**src/rtl/serial_pkg.sv**
```systemverilog
// Shared constants, drain-state encoding and a clog2 helper for the serial line buffer.
package serial_pkg;
  localparam logic [7:0] SERIAL_CR = 8'h0D;
  localparam logic [7:0] SERIAL_LF = 8'h0A;
  localparam logic       MODE_BYTE = 1'b0;
  localparam logic       MODE_LINE = 1'b1;

  typedef enum logic [1:0] {DRAIN_IDLE, DRAIN_SEND, DRAIN_WAIT} drain_state_t;

  function automatic int clog2(input int n);
    int r;
    r = 0;
    while ((1 << r) < n) r++;
    return r;
  endfunction
endpackage

```
**src/rtl/serial_line_buffer_fifo_sync.sv**
```systemverilog
// Synchronous FIFO: registered level, combinational head-of-queue read, one cycle write-to-visible.
// Writes when full and reads when empty are ignored; the caller decides what a refused write means.
module fifo_sync
  import serial_pkg::*;
#(
  parameter int WIDTH = 8,
  parameter int DEPTH = 16
) (
  input  logic                   clk,
  input  logic                   reset,
  input  logic                   wr_en,
  input  logic [WIDTH-1:0]       wr_data,
  input  logic                   rd_en,
  output logic [WIDTH-1:0]       rd_data,
  output logic [clog2(DEPTH):0]  level,
  output logic                   full,
  output logic                   empty
);
  localparam int AW = clog2(DEPTH);
  localparam int LW = AW + 1;

  logic [WIDTH-1:0] mem [DEPTH];
  logic [AW-1:0]    wr_ptr;
  logic [AW-1:0]    rd_ptr;
  logic             do_wr;
  logic             do_rd;

  assign full    = (level == LW'(DEPTH));
  assign empty   = (level == '0);
  assign do_wr   = wr_en && !full;
  assign do_rd   = rd_en && !empty;
  assign rd_data = mem[rd_ptr];

  // DEPTH is a power of two, so pointer overflow is the modulo wrap.
  always_ff @(posedge clk) begin
    if (reset) begin
      wr_ptr <= '0;
      rd_ptr <= '0;
      level  <= '0;
    end else begin
      if (do_wr) wr_ptr <= wr_ptr + AW'(1);
      if (do_rd) rd_ptr <= rd_ptr + AW'(1);
      level <= level + LW'(do_wr) - LW'(do_rd);
    end
  end

  always_ff @(posedge clk) begin
    if (do_wr) mem[wr_ptr] <= wr_data;
  end
endmodule

```
**src/rtl/serial_line_buffer.sv**
```systemverilog
// RX-to-TX byte buffer with optional line hold, sticky overflow and fill level.
// rx_strobe to tx_strobe is two cycles when idle; tx_ready gates pops, at most one pop every other cycle.
module serial_line_buffer
  import serial_pkg::*;
#(
  parameter int               WIDTH      = 8,
  parameter int               DEPTH      = 16,
  parameter logic [WIDTH-1:0] TERMINATOR = WIDTH'(SERIAL_CR)
) (
  input  logic                  mclk,
  input  logic                  reset,
  input  logic [WIDTH-1:0]      rx_data,
  input  logic                  rx_strobe,
  input  logic                  tx_ready,
  output logic [WIDTH-1:0]      tx_data,
  output logic                  tx_strobe,
  input  logic                  line_mode,
  input  logic                  clear_overflow,
  output logic                  overflow,
  output logic [clog2(DEPTH):0] level
);
  localparam int LW = clog2(DEPTH) + 1;

  drain_state_t     state;
  logic [LW-1:0]    lines_pending;
  logic             flush;
  logic [WIDTH-1:0] rd_data;
  logic             full;
  logic             empty;
  logic             accept;
  logic             release_ok;
  logic             can_pop;
  logic             pop;
  logic             term_in;
  logic             term_out;

  assign accept     = rx_strobe && !full;
  assign release_ok = (line_mode == MODE_BYTE) || (lines_pending != '0) || flush;
  assign can_pop    = !empty && release_ok;
  // Never pop in the strobe cycle: tx_ready only drops one cycle after the transmitter loads.
  assign pop        = can_pop && tx_ready && (state != DRAIN_SEND);
  assign term_in    = accept && (rx_data == TERMINATOR);
  assign term_out   = pop && (rd_data == TERMINATOR);

  fifo_sync #(.WIDTH(WIDTH), .DEPTH(DEPTH)) u_fifo (
    .clk     (mclk),
    .reset   (reset),
    .wr_en   (rx_strobe),
    .wr_data (rx_data),
    .rd_en   (pop),
    .rd_data (rd_data),
    .level   (level),
    .full    (full),
    .empty   (empty)
  );

  always_ff @(posedge mclk) begin
    if (reset) begin
      state         <= DRAIN_IDLE;
      tx_strobe     <= 1'b0;
      tx_data       <= '0;
      overflow      <= 1'b0;
      lines_pending <= '0;
      flush         <= 1'b0;
    end else begin
      tx_strobe <= pop;
      if (pop) tx_data <= rd_data;

      if (pop)          state <= DRAIN_SEND;
      else if (can_pop) state <= DRAIN_WAIT;
      else              state <= DRAIN_IDLE;

      if (rx_strobe && full)  overflow <= 1'b1;
      else if (clear_overflow) overflow <= 1'b0;

      if (term_in && !term_out)      lines_pending <= lines_pending + LW'(1);
      else if (!term_in && term_out) lines_pending <= lines_pending - LW'(1);

      // A full buffer with no complete line would never drain in line mode.
      if (line_mode == MODE_LINE && full && lines_pending == '0) flush <= 1'b1;
      else if (empty)                                           flush <= 1'b0;
    end
  end
endmodule

```
**config.mk**
```make
export PLATFORM = asap7
export DESIGN_NAME = serial_line_buffer
export DESIGN_NICKNAME = d
export VERILOG_FILES = /design/src/rtl/serial_pkg.sv /design/src/rtl/serial_line_buffer_fifo_sync.sv /design/src/rtl/serial_line_buffer.sv
export SDC_FILE = /design/constraint.sdc
export NUM_CORES = 1
export LEC_CHECK = 0
export ABC_CLOCK_PERIOD_IN_PS = 530
export BUFFER_PORTS_ARGS = -buffer_cell BUFx2_ASAP7_75t_R
export CELL_PAD_IN_SITES_DETAIL_PLACEMENT = 1
export CELL_PAD_IN_SITES_GLOBAL_PLACEMENT = 2
export CORE_MARGIN = 1.2
export CORE_UTILIZATION = 35
export CORNER = TC
export CTS_BUF_LIST = BUFx8_ASAP7_75t_R
export CTS_CLUSTER_DIAMETER = 25
export CTS_CLUSTER_SIZE = 24
export DETAILED_ROUTE_END_ITERATION = 7
export PLACE_DENSITY_LB_ADDON = 0.08
export SLEW_MARGIN = 20
export SYNTH_ARGS = -nofsm -noshare
export SYNTH_HDL_FRONTEND = slang
export SYNTH_HIERARCHICAL = 1
export SYNTH_MINIMUM_KEEP_SIZE = 0
export SYNTH_SLANG_ARGS = --single-unit
export TNS_END_PERCENT = 20
```
**constraint.sdc**
```tcl
# times in ps, capacitances in fF
create_clock -name mclk -period 530 [get_ports mclk]
set_input_delay 26.5 -clock mclk [delete_from_list [all_inputs] [get_ports mclk]]
set_output_delay 26.5 -clock mclk [all_outputs]
set_load 3 [all_outputs]
```
# Word-level counts from Yosys, hierarchy flattened
# Memory sizes are Yosys's and may differ from the RTL's. A register that Yosys moved wholly into a read port is not among the register bits.
# Cells that the tools add are included.
[word_totals] regBits=31 latch_bits=0 mem_bits_rw=128 rom_bits=0 in_bits=14 output_inout_bits=15 elab_cells=59 mem_count=1
[mem_list] memory="u_fifo.mem" depth=16 width=8 read_ports=1 rd_ports_with_merged_regs=1 write_ports=1 line_no="serial_line_buffer_fifo_sync.sv:22" rtl="logic [WIDTH-1:0] mem [DEPTH];"
[classes] addsub=6 multipliers=0 div_mod_pow=0 order_cmp=0 eq_ne=4 n_shift=0 mux=12 bitwise_logic=1 n_reduce_logical=25
[op_table] cell="8-bit by 4-bit equality test with 1-bit output (second input constant)" n=2
[op_table] cell="1-bit logical AND" n=12
[op_table] cell="5-bit logical NOT" n=2
[op_table] cell="5-bit 2-to-1 mux" n=2
[op_table] cell="4-bit by 1-bit adder with 4-bit output (second input constant)" n=2
[op_table] cell="4-bit 2-to-1 mux" n=2
[op_table] cell="1-bit 2-to-1 mux" n=7
[op_table] cell="2-bit nonzero test" n=3
[op_table] cell="5-bit by 1-bit adder with 5-bit output" n=1
[op_table] cell="5-bit by 1-bit adder with 5-bit output (second input constant)" n=1
[op_table] cell="5-bit equality test (second input constant)" n=1
[op_table] cell="5-bit nonzero test" n=1
[op_table] cell="5-bit by 1-bit subtractor with 5-bit output" n=1
[op_table] cell="5-bit by 1-bit subtractor with 5-bit output (second input constant)" n=1
[op_table] cell="1-bit logical NOT" n=4
[op_table] cell="1-bit logical OR" n=2
[op_table] cell="2-bit 2-to-1 mux" n=1
[op_table] cell="2-bit by 1-bit != test with 1-bit output (second input constant)" n=1
[op_table] cell="2-bit OR reduction" n=1
[op_table] cell="1-bit inverter" n=1

# Depth between registers and ports, before layout
# Gate-level depths: netlist (run 1).
[depth] depth_word=10 depth_mapped=17 depth_no_buf=14

# Modules after synthesis
# The synthesis (run 1) kept the hierarchy.
[modules_own_cells] mod="fifo_sync" n_inst=1 cells_each=827 area_each_um2=101.244 seq_area_each_um2=42.282
[modules_own_cells] mod="serial_line_buffer" n_inst=1 cells_each=112 area_each_um2=13.486 seq_area_each_um2=4.957

# Least setup slack after synthesis (run 1)
# No wires, ideal clock.
[synth_path] kind="reg2reg" from="reg with a tool-made name" to="reg lines_pending[3]" arrival_ps=485.1 t_required_ps=513.0 setup_slack_ps=28.0 stages_incl_launch_ff=18 path_buffers=3 period_less_slack_ps=502.0 path_cell_list="DFFHQNx1 -> BUFx2 -> BUFx2 -> NAND2x1 -> OA211x2 -> OR3x1 -> AND4x1 -> INVx1 -> AND4x1 -> AND4x2 -> BUFx6f -> NOR2x1 -> MAJx2 -> FAx1 -> AO21x1 -> OR2x2 -> AND4x1 -> AO21x2"
[synth_rtl] item="to (signal assigned)" line_no="serial_line_buffer.sv:76" rtl="if (term_in && !term_out) lines_pending <= lines_pending + LW'(1);"
[synth_rtl] item="to (signal assigned)" line_no="serial_line_buffer.sv:77" rtl="else if (!term_in && term_out) lines_pending <= lines_pending - LW'(1);"
[synth_rtl] item="to (decl)" line_no="serial_line_buffer.sv:25" rtl="logic [LW-1:0] lines_pending;"

==> summary.md, run 1 <==
| Metric | Value |
|---|---|
| Leak | `~110 nW` |
| M3 WL | `1480 um` |
| Crit path kind | `reg2reg` |
| Setup tns final | `0 ps` |
| Vias in the first global route | `~7700` |
| Max frequency | `slightly below 2000 MHz` |
| Post-synth top area cell | `DFFHQNx1` |
| Reg area | `approximately 47 um^2` |
| Full die area | `between 400 and 500 um^2` |
| Sequential area share after synthesis | `0.412` |
| Final Total Pwr | `approximately 1.1 mW` |
| Filler instances | `roughly 1900` |
| Slew HR | `0.442` |
| IO buf count | `28` |
| Skew final | `5.22 ps` |
| Initial DRC count | `173` |
| Outcome | `completed` |
| Post-detailed-routing wire length | `just under 3000 um` |
| Final hold violations | `0` |
| Startpoint types | `flop` |
| Setup Viol. Count Final | `0` |
| Largest net degree at the start of global routing | `65` |
| Tot GR Track Use | `0.0872` |
| Die Ht | `approximately 21 um` |
| Synth top area share | `0.412` |
| Final #Nets | `approximately 950` |
| Final WS setup | `between 15 and 20 ps` |
| Routed wire per std cell | `between 2 and 3 um` |
| Worst-path clk slew | `18 ps` |
| Max_cap viols | `0` |
| Ys Warns | `33` |
| Die Span X | `just over 20 um` |
| Share of layout cells above drive strength 1 | `0.199` |
| RSZ-0062 raised after global routing | `no` |
| Effective utilization at floorplan | `0.357` |
| Core Area | `approximately 320 um^2` |
| Post-CTS Setup Bufs | `0` |
| CP arrival | `roughly 570 ps` |
| CP peak stage delay | `about 74 ps` |
| Diode count | `0` |
| Via-to-Cell Ratio | `about 7.6` |
| Syn Area/Cell | `0.122 um^2` |
| Synth top area cells | `DFFHQNx1 (41%), AO21x1 (11%), OA211x2 (7.5%)` |
| Crit end category | `flop` |
| Power density cells | `between 9000 and 10000 mW/mm^2` |
| Critical path's slowest cell | `DFFHQNx3` |
| First-pass GRT wire length | `4440 um` |
| Cells after DPL | `between 1000 and 1500` |
| Post-synthesis instance area | `115 um^2` |
| Worst min path class | `in2reg` |
| DP HPWL | `between 2000 and 2500 um` |
| ANT nets after route | `0` |
| Clk root buf | `BUFx8` |
| Cts bufs inserted | `17` |
| Crit path required time | `around 580 ps` |
| Via count | `around 8000` |
| Syn nets | `955` |
| M2 wire length | `1320 um` |
| VDD IR max | `about 0.0023 V` |
| Clk buf depth | `2` |
| Skew-Pair Late Insertion Delay | `66 ps` |
| Overflow after GRT | `0` |
| Final min period | `between 500 and 600 ps` |
| Post-route DRC | `0` |
| Gate Count Post-Synth | `approximately 940` |
| Area Growth Syn to Fin | `6.02%` |
| Count of cell types in the netlist | `32` |
| Worst slack, placed | `between 10 and 15 ps` |
| Detailed Routing Iterations Pass 1 | `4` |
| Post-Route Utilization | `0.378` |
| #FFs+latches synth | `between 150 and 200` |
| Tcrit/Tclk final | `0.969` |
| Slew @ Worst Pin | `approximately 180 ps` |
| Area of the multi-input gates | `around 56 um^2` |
| Routed wl M4 | `between 100 and 150 um` |
| Cell mode on critical path | `AND4x1` |
| Row count | `66` |
| H-tree Lvls | `4` |
| Placer congestion estimate | `around 0.57` |
| I/O pin cnt | `29` |
| Critical path cell sequence | `BUFx12f -> NAND2x1 -> OA211x2 -> OR3x1 -> AND4x1 -> INVx1 -> AND3x1 -> AND4x2 -> NOR2x1 -> MAJx2 -> FAx1 -> AO21x1 -> OR2x2 -> AND4x1 -> AO21x2` |
| CTS sink cnt | `~160` |
| CTS tree | `built` |
| Pins Over Slew Limit | `0` |
| Final Non-Filler Cells | `~1100` |
| Worst Path Max Fanout | `64` |
final timing paths:
path,slack [ps],to,cells past startpoint,from
setup / recovery,16,lines_pending[3],15,flop
hold reg to reg,63,u_fifo/level[0],1,u_fifo/level[0]
setup reg to reg,16,lines_pending[3],15,flop
hold / removal,9,lines_pending[4],3,reset
per-stage QoR:
stage / hold WS, ps / area, um^2
global route: 6.42 / 122
CTS: 5.57 / 122
global placement: 59.1 / 117
finish: 8.58 / 122
floorplan: 21.2 / 115
detailed placement: 62.3 / 117
cells in the final DEF (no fill, tap or decap), types with 2 or more instances in the layout:
cell type	n
AND2x2	15
AND3x1	76
AND4x1	47
AND4x2	3
AND5x1	5
AO21x1	141
AOI211x1	4
AOI21x1	39
BUFx2	31
BUFx3	11
BUFx6f	2
BUFx8	18
DFFHQNx1	161
FAx1	2
INVx1	138
INVx3	6
INVx4	3
INVx5	2
NAND2x1	85
NAND3x1	6
NOR2x1	9
NOR3x1	3
OA211x2	74
OA21x2	5
OAI21x1	2
OR2x2	5
OR3x1	36
OR4x1	3
XNOR2x2	5
XOR2x2	2
metal layers:
| metal | share of wire | global-route usage | vias to the layer above |
|---|---|---|---|
| M1 | - | - | 3208 |
| M2 | 0.44 | 0.206 | 4664 |
| M3 | 0.50 | 0.177 | 275 |
| M4 | 0.046 | 0.0230 | 43 |
| M5 | 0.016 | 0.0158 | 0 |
| M6 | 0 | 0 | 0 |
| M7 | 0 | 0 | - |
worst max-delay path, delay by kind of cell (launching register included):
| family | cells | cell delay (ps) |
|---|---|---|
| AO/OA/AOI/OAI | 3 | 80 |
| adder cells (fa/ha/maj) | 2 | 66 |
| buffers and inverters | 2 | 48 |
| flip-flops | 1 | 74 |
| AND/OR/NAND/NOR | 8 | 215 |
cell families (layout without fill, tap and decap cells):
kind of cell | after synthesis | in the layout | share of synthesized area
flip-flops | 162 | 162 | 0.412
AO/OA/AOI/OAI | 268 | 268 | 0.238
adder cells (fa/ha/maj) | 3 | 3 | 0.00470
buffers and inverters | 205 | 215 | 0.0970
XOR/XNOR | 7 | 7 | 0.00979
AND/OR/NAND/NOR | 294 | 294 | 0.239
sequential cells by signal, indices dropped and copies added (netlist names), named ones only:
register       count
u_fifo/mem       128
tx_data            8
lines_pending      5
u_fifo/level       5
u_fifo/rd_ptr      4
u_fifo/wr_ptr      4
flush              1
overflow           1
state              1
tx_strobe          1
synth_stat cells:
master and instances:
OR2x2 5, BUFx6f 1, MAJx2 1, AO21x1 141
XNOR2x2 5, INVx1 136, AOI21x1 39, AND3x1 76
AO221x1 1, INVx2 1, AO22x1 1, OAI21x1 2
NAND3x1 6, NAND2x1 85, DFFHQNx1 162, BUFx2 61
OR4x1 3, AND5x1 5, AND2x2 15, NOR3x1 3
BUFx3 6, XOR2x2 2, AND4x1 47, OR5x1 1
OR3x1 36, AND4x2 3, OA21x2 5, NOR2x1 9
AO21x2 1, AOI211x1 4, FAx1 2, OA211x2 74
repair_timing:
action / 4_1_cts / 5_1_grt
hold endpoints to repair: 5 / 0
hold buffers: 3 / 0
gates resized for setup: 0 / 3
setup endpoints to repair: 0 / 1
power breakdown:
part / internal (mW) / switching (mW)
Clock: 0.126 / 0.143
Sequential: 0.468 / 0.0385
Combinational: 0.160 / 0.196
layout make-up:
| cell class | instances | share of cell area |
|---|---|---|
| tap | 132 | 0.0316 |
| sequential | 162 | 0.389 |
| inverter | 137 | 0.0494 |
| clock inverter | 14 | 0.00911 |
| multi-input combinational | 572 | 0.463 |
| timing repair buffer | 46 | 0.0320 |
| clock buffer | 18 | 0.0259 |
Power figures use the tool's default switching activity.
==> run 2, diff against run 1 <==
- CORE_UTILIZATION: 35 -> 30
- SYNTH_HIERARCHICAL: 1 -> not set
- SYNTH_MINIMUM_KEEP_SIZE: 0 -> not set
==> run 2 against run 1 <==
Utilization shrank 4.4 points. Total power is 7.4% higher. Design area is 0.54% lower. Highest routed layer unchanged. Largest power group unchanged. Worst hold slack worse by 2.6 ps. Maximum frequency fell by 1.2%. Count of clock-buffer cells in the layout rose by 1. First-iteration DRC count fell by 9.2%. Register-to-register slack got worse by 6 ps. Routed wire length decreased by 5.8%.
==> summary.md, run 2 <==
| Metric | Value |
|---|---|
| Vias in the first global route | `6861 (was 7667)` |
| Startpoint types | `flop (unchanged)` |
| Detailed Routing Iterations Pass 1 | `4 (unchanged)` |
| P_int | `0.841 mW (was 0.754 mW)` |
| Biggest regs | `u_fifo.mem (128), tx_data (8) (was u_fifo/mem (128), tx_data (8))` |
| Ys Warns | `1 (was 33)` |
| CTS sink cnt | `162 (unchanged)` |
| Sw frac | `0.309 (was 0.334)` |
| Post-detailed-routing wire length | `2810 um (was 2980 um)` |
| DP HPWL | `1890 um (was 2010 um)` |
| Final hold violations | `0 (unchanged)` |
| Crit path kind | `reg2reg (unchanged)` |
| Power density cells | `10100 mW/mm^2 (was 9310 mW/mm^2)` |
| Die Ht | `21.6 um (was 20.5 um)` |
| Top cells by count, synth | `AO21x1 (167), DFFHQNx1 (162), NOR2x1 (135), INVx1 (70), AND2x2 (57) (was DFFHQNx1 (162), AO21x1 (141), INVx1 (136), NAND2x1 (85), AND3x1 (76))` |
| Slew @ Worst Pin | `176 ps (was 178 ps)` |
| Overflow after GRT | `0 (unchanged)` |
| Count of cell types in the netlist | `35 (was 32)` |
| Tot GR Track Use | `0.0714 (was 0.0872)` |
| Sequential area share after synthesis | `0.428 (was 0.412)` |
| Leak | `114 nW (about the same)` |
| Slew HR | `0.450 (was 0.442)` |
| Most frequent cell after synthesis | `AO21x1 (was DFFHQNx1)` |
| First-pass GRT wire length | `4010 um (was 4440 um)` |
| Worst-path clk slew | `18 ps (about the same)` |
| VDD IR max | `0.00251 V (was 0.00228 V)` |
| Via count | `7467 (was 8190)` |
| Full die area | `465 um^2 (was 420 um^2)` |
| Initial DRC count | `157 (was 173)` |
| Final WS setup | `10.2 ps (was 16.4 ps)` |
| I/O pin cnt | `29 (unchanged)` |
| Setup Viol. Count Final | `0 (unchanged)` |
| Final min period | `520 ps (was 514 ps)` |
| Worst Path Max Fanout | `13 (was 64)` |
| Crit path required time | `587 ps (was 583 ps)` |
| Core Area | `361 um^2 (was 321 um^2)` |
| Comb power frac | `0.338 (was 0.314)` |
| Via-to-Cell Ratio | `7.15 (was 7.58)` |
| Clk buf depth | `2 (unchanged)` |
| Die Span X | `21.6 um (was 20.5 um)` |
| Largest Register | `u_fifo.mem (was u_fifo/mem)` |
| Routed wire per std cell | `2.69 um (was 2.76 um)` |
| Gate Count Post-Synth | `864 (was 939)` |
| Final #Nets | `908 (was 952)` |
| #FFs+latches synth | `162 (unchanged)` |
| Area Growth Syn to Fin | `9.73% (was 6.02%)` |
| CP arrival | `577 ps (was 566 ps)` |
| Commonest non-fill, non-tap cell in the layout | `AO21x1 (was DFFHQNx1)` |
| Worst min path class | `in2reg (unchanged)` |
| Clk root buf | `BUFx8 (unchanged)` |
| Syn Area/Cell | `0.128 um^2 (was 0.122 um^2)` |
| Clock share of power | `0.218 (was 0.238)` |
| Effective utilization at floorplan | `0.305 (was 0.357)` |
| Worst slack, placed | `14.4 ps (about the same)` |
| Synth top area cells | `DFFHQNx1 (43%), AO21x1 (13%), NOR2x1 (11%) (was DFFHQNx1 (41%), AO21x1 (11%), OA211x2 (7.5%))` |
| Outcome | `completed (unchanged)` |
| CTS tree | `built (unchanged)` |
| IO buf count | `28 (unchanged)` |
| Crit end category | `flop (unchanged)` |
| Post-route DRC | `0 (unchanged)` |
| Post-synth top area cell | `DFFHQNx1 (unchanged)` |
| Max_cap viols | `0 (unchanged)` |
| ANT nets after route | `0 (unchanged)` |
| Tcrit/Tclk final | `0.981 (was 0.969)` |
| Max frequency | `1920 MHz (was 1950 MHz)` |
| Most frequent cells in the layout | `AO21x1 (167), DFFHQNx1 (161), NOR2x1 (135), INVx1 (73), AND2x2 (52) (was DFFHQNx1 (161), AO21x1 (141), INVx1 (138), NAND2x1 (85), AND3x1 (76))` |
| Diode count | `0 (unchanged)` |
| Synth top area share | `0.428 (was 0.412)` |
| Ys async rst share | `0 (unchanged)` |
| H-tree Lvls | `4 (unchanged)` |
| Sequential power share | `0.444 (was 0.448)` |
| Cts bufs inserted | `17 (unchanged)` |
| Share of layout cells above drive strength 1 | `0.256 (was 0.199)` |
| Psw | `0.375 mW (was 0.378 mW)` |
| Post-route cell area | `121 um^2 (was 122 um^2)` |
| Placer congestion estimate | `0.547 (was 0.568)` |
| Skew final | `5.54 ps (was 5.22 ps)` |
| Skew-Pair Late Insertion Delay | `67 ps (was 66 ps)` |
| Max FFs per register | `128 (unchanged)` |
| Post-synthesis instance area | `110 um^2 (was 115 um^2)` |
| Cell area after placement | `114 um^2 (was 117 um^2)` |
| Largest net degree at the start of global routing | `59 (was 65)` |
| Most used DFF post-synth | `DFFHQNx1 (unchanged)` |
| Row count | `70 (was 66)` |
| Pins Over Slew Limit | `0 (unchanged)` |
| Syn nets | `881 (was 955)` |
[run 2: worst max-delay path: stages (launching register included)]
cell and delay [ps]:
DFFHQNx1 60, BUFx6f 26, BUFx10 25, AND2x4 30, OA211x2 36, AO21x1 23
OR3x1 32, AO21x1 29, OR5x1 51, AND2x4 27, INVx4 10, FAx1 32
FAx1 62, AO21x1 27, OA211x2 35
[run 2: per-layer routing]
metal / routed length (um) / vias to the layer above / GRT usage
M7: 0 / - / 0
M6: 0 / 0 / 0
M5: 40 / 0 / 0.0133
M4: 113 / 35 / 0.0181
M3: 1400 / 224 / 0.148
M2: 1260 / 4262 / 0.166
M1: - / 2946 / -
[run 2: layout make-up]
class / count / area (um^2)
Inverter: 71 / 3.15
Fill cell: 2017 / 240
Tap cell: 140 / 4.08
Multi-Input combinational cell: 575 / 55.8
Clock buffer: 19 / 3.32
Sequential cell: 162 / 47.3
Timing Repair Buffer: 64 / 6.52
Clock inverter: 13 / 0.846
[run 2: worst paths after layout]
| path | slack, ps | cells past startpoint | endpoint | startpoint |
|---|---|---|---|---|
| min | 6 | 4 | u_fifo.wr_ptr[3] | reset |
| min reg2reg | 58 | 1 | tx_data[2] | tx_data[2] |
| max reg2reg | 10 | 14 | lines_pending[2] | flop |
| max | 10 | 14 | lines_pending[2] | flop |
[run 2: timing repair]
action                                  4_1_cts  5_1_grt
setup buffers                                 0        7
gates resized for setup                       0        8
hold buffers                                  4        0
endpoints found under the setup margin        0        3
hold endpoints to repair                      7        0
[run 2: cell families after synthesis]
group	synth area share
AOI/OAI and AO/OA	0.236
xor gates and xnor gates	0.0145
adders and majority gates	0.00555
buffers and inverters	0.0681
DFF	0.428
and+or+nand+nor	0.248
[run 2: power by group through the flow]
stage | combinational [mW] | sequential [mW] | clock, mW
6_report | 0.410 | 0.540 | 0.265
5_1_grt | 0.432 | 0.544 | 0.282
4_1_cts | 0.392 | 0.541 | 0.270
3_5_place_dp | 0.390 | 0.554 | 0
3_3_place_gp | 0.388 | 0.554 | 0
2_1_floorplan | 0.330 | 0.546 | 0
[run 2: metrics by stage]
stage	hold slack (ps)	cells	util	power [mW]	setup TNS, ps
global route	4.33	1044	0.335	1.26	-0.897
detailed placement	56.1	997	0.317	0.944	0
finish	6.01	1044	0.335	1.22	0
floorplan	34.7	864	-	0.875	0
CTS	3.66	1033	0.329	1.20	0
global placement	55.6	997	0.317	0.942	0
==> run 3, diff against run 2 <==
- CORE_UTILIZATION: 30 -> 40
==> run 3 against run 2 <==
Clock power increased by 3%. Routed wire length decreased by 7.3%. First-iteration DRC count is 7.0% lower. Critical path type unchanged. Largest power group unchanged. Register-to-register slack lost 5 ps. Global-route usage grew 1.5 points. Setup slack got worse by 5.2 ps. Utilization up 11 points. Count of clock-buffer cells in the layout is 2 lower. Final cell count fell by 2.1%. Via count grew 0.12%.
==> summary.md, run 3 (synthesis results as in run 2) <==
| Metric | Value |
|---|---|
| CTS sink cnt | `162 (unchanged)` |
| Setup Viol. Count Final | `0 (unchanged)` |
| Power density cells | `10100 mW/mm^2 (about the same)` |
| Effective utilization at floorplan | `0.412 (was 0.305)` |
| Crit path kind | `reg2reg (unchanged)` |
| Post-detailed-routing wire length | `2600 um (was 2810 um)` |
| Worst-path clk slew | `19 ps (was 18 ps)` |
| Core Area | `268 um^2 (was 361 um^2)` |
| Startpoint types | `flop (unchanged)` |
| ANT nets after route | `0 (unchanged)` |
| Tot GR Track Use | `0.0863 (was 0.0714)` |
| Crit end category | `flop (unchanged)` |
| Die Ht | `19.0 um (was 21.6 um)` |
| Filler instances | `1699 (was 2017)` |
| Most frequent cells in the layout | `AO21x1 (167), DFFHQNx1 (160), NOR2x1 (135), INVx1 (70), AND2x2 (56) (was AO21x1 (167), DFFHQNx1 (161), NOR2x1 (135), INVx1 (73), AND2x2 (52))` |
| Detailed Routing Iterations Pass 1 | `4 (unchanged)` |
| Placer congestion estimate | `0.551 (was 0.547)` |
| Outcome | `completed (unchanged)` |
| VDD IR max | `0.00447 V (was 0.00251 V)` |
| Worst min path class | `in2reg (unchanged)` |
| Vias in the first global route | `7120 (was 6861)` |
| Full die area | `361 um^2 (was 465 um^2)` |
| Post-route DRC | `0 (unchanged)` |
| Area Growth Syn to Fin | `8.73% (was 9.73%)` |
| Clk root buf | `BUFx8 (unchanged)` |
| Critical path's slowest cell | `DFFHQNx2 (was FAx1)` |
| Crit path required time | `589 ps (was 587 ps)` |
| Via count | `7476 (was 7467)` |
| Pins Over Slew Limit | `0 (unchanged)` |
| CP arrival | `584 ps (was 577 ps)` |
| Slew HR | `0.492 (was 0.450)` |
| Critical path cell sequence | `BUFx10 -> AND2x2 -> AO22x1 -> OR4x1 -> AND2x2 -> OR5x1 -> AND2x4 -> INVx4 -> FAx1 -> FAx1 -> INVx1 -> AND5x1 -> AO21x1 -> AO21x1 (was BUFx6f -> BUFx10 -> AND2x4 -> OA211x2 -> AO21x1 -> OR3x1 -> AO21x1 -> OR5x1 -> AND2x4 -> INVx4 -> FAx1 -> FAx1 -> AO21x1 -> OA211x2)` |
| Final hold violations | `0 (unchanged)` |
| Cells after DPL | `975 (was 997)` |
| I/O pin cnt | `29 (unchanged)` |
| Hold slack | `1.50 ps (was 6.01 ps)` |
| Leak | `112 nW (was 114 nW)` |
| Largest Register | `u_fifo.mem (unchanged)` |
| Skew final | `4.83 ps (was 5.54 ps)` |
| IO buf count | `28 (unchanged)` |
| Final min period | `525 ps (was 520 ps)` |
| Max_cap viols | `0 (unchanged)` |
| Initial DRC count | `146 (was 157)` |
| DP HPWL | `1800 um (was 1890 um)` |
| Clk buf depth | `2 (unchanged)` |
| Diode count | `0 (unchanged)` |
| Worst slack, placed | `2.11 ps (was 14.4 ps)` |
| Final Total Pwr | `1.22 mW (about the same)` |
| Tcrit/Tclk final | `0.991 (was 0.981)` |
| Share of layout cells above drive strength 1 | `0.258 (was 0.256)` |
| Slew @ Worst Pin | `163 ps (was 176 ps)` |
| Commonest non-fill, non-tap cell in the layout | `AO21x1 (unchanged)` |
| Overflow after GRT | `0 (unchanged)` |
| Final WS setup | `5.03 ps (was 10.2 ps)` |
| Via-to-Cell Ratio | `7.32 (was 7.15)` |
| Max frequency | `1900 MHz (was 1920 MHz)` |
| Largest net degree at the start of global routing | `37 (was 59)` |
| Row count | `60 (was 70)` |
| RSZ-0062 raised after global routing | `yes` |
| Skew-Pair Late Insertion Delay | `65 ps (was 67 ps)` |
| Final Non-Filler Cells | `1022 (was 1044)` |
| CP peak stage delay | `76 ps (was 62 ps)` |
| Worst Path Max Fanout | `36 (was 13)` |
| Setup tns final | `0 ps (unchanged)` |
| Final #Nets | `906 (was 908)` |
| H-tree Lvls | `4 (unchanged)` |
| Die Span X | `19.0 um (was 21.6 um)` |
| Area of the multi-input gates | `55.6 um^2 (was 55.8 um^2)` |
| Max FFs per register | `128 (unchanged)` |
| Reg area | `47.3 um^2 (about the same)` |
| Routed wire per std cell | `2.55 um (was 2.69 um)` |
| Biggest regs | `u_fifo.mem (128), tx_data (8) (unchanged)` |
| Cts bufs inserted | `17 (unchanged)` |
| CTS tree | `built (unchanged)` |
| First-pass GRT wire length | `3930 um (was 4010 um)` |
## run 3: cell types whose count changed in the layout (fill, tap and decap cells not counted), moves of 3 or more
| cell | previous run | this run |
|---|---|---|
| AND2x2 | 52 | 56 |
| AND2x4 | 6 | 2 |
| BUFx6f | 2 | 6 |
| BUFx8 | 20 | 17 |
| INVx1 | 73 | 70 |
| INVx5 | 0 | 3 |
| INVx6 | 0 | 3 |
## run 3: power breakdown
part | total (mW) | switching (mW) | internal, mW
logic | 0.400 | 0.182 | 0.218
clock network | 0.272 | 0.149 | 0.123
registers | 0.543 | 0.0575 | 0.486
## run 3: layout make-up
class,instances,share of cell area
clock buffer,17,0.0248
clock inverter,15,0.0131
timing repair buffer,62,0.0485
multi-input combinational,575,0.464
tap,120,0.0292
sequential,162,0.394
inverter,71,0.0264
## run 3: timing repair
item | CTS | global route
endpoints found under the setup margin | 0 | 3
gates resized for setup | 0 | 11
setup buffers | 0 | 9
endpoints found under the hold margin | 7 | 0
hold buffers | 3 | 0
## run 3: worst paths after layout
check	slack (ps)	cells past startpoint	to	start
max	5	14	lines_pending[3]	flop
min	1	3	tx_data[2]	reset
max reg2reg	5	14	lines_pending[3]	flop
min reg2reg	59	1	tx_data[2]	tx_data[2]
## run 3: worst max-delay path, delay by kind of cell (launching register included)
kind	cells	cell delay, ps
DFF	1	76
buffers and inverters	3	62
AOI/OAI and AO/OA	3	77
adders and majority gates	2	73
and+or+nand+nor	6	213
## run 3: metrics by stage
stage                     cell area, um^2  utilization
final                                 120        0.448
after global routing                  120        0.448
after CTS                             118        0.442
after detailed placement              113        0.424
after global placement                113        0.424
after floorplan                       110            -
## run 3: layer usage
| metal | share of wire | vias to the layer above | track usage | routed length, um |
|---|---|---|---|---|
| M6 | 0 | 0 | 0 | 0 |
| M3 | 0.49 | 285 | 0.177 | 1280 |
| M5 | 0.023 | 0 | 0.0215 | 59 |
| M7 | 0 | - | 0 | 0 |
| M4 | 0.050 | 36 | 0.0139 | 130 |
| M2 | 0.44 | 4213 | 0.206 | 1130 |
| M1 | - | 2942 | - | - |
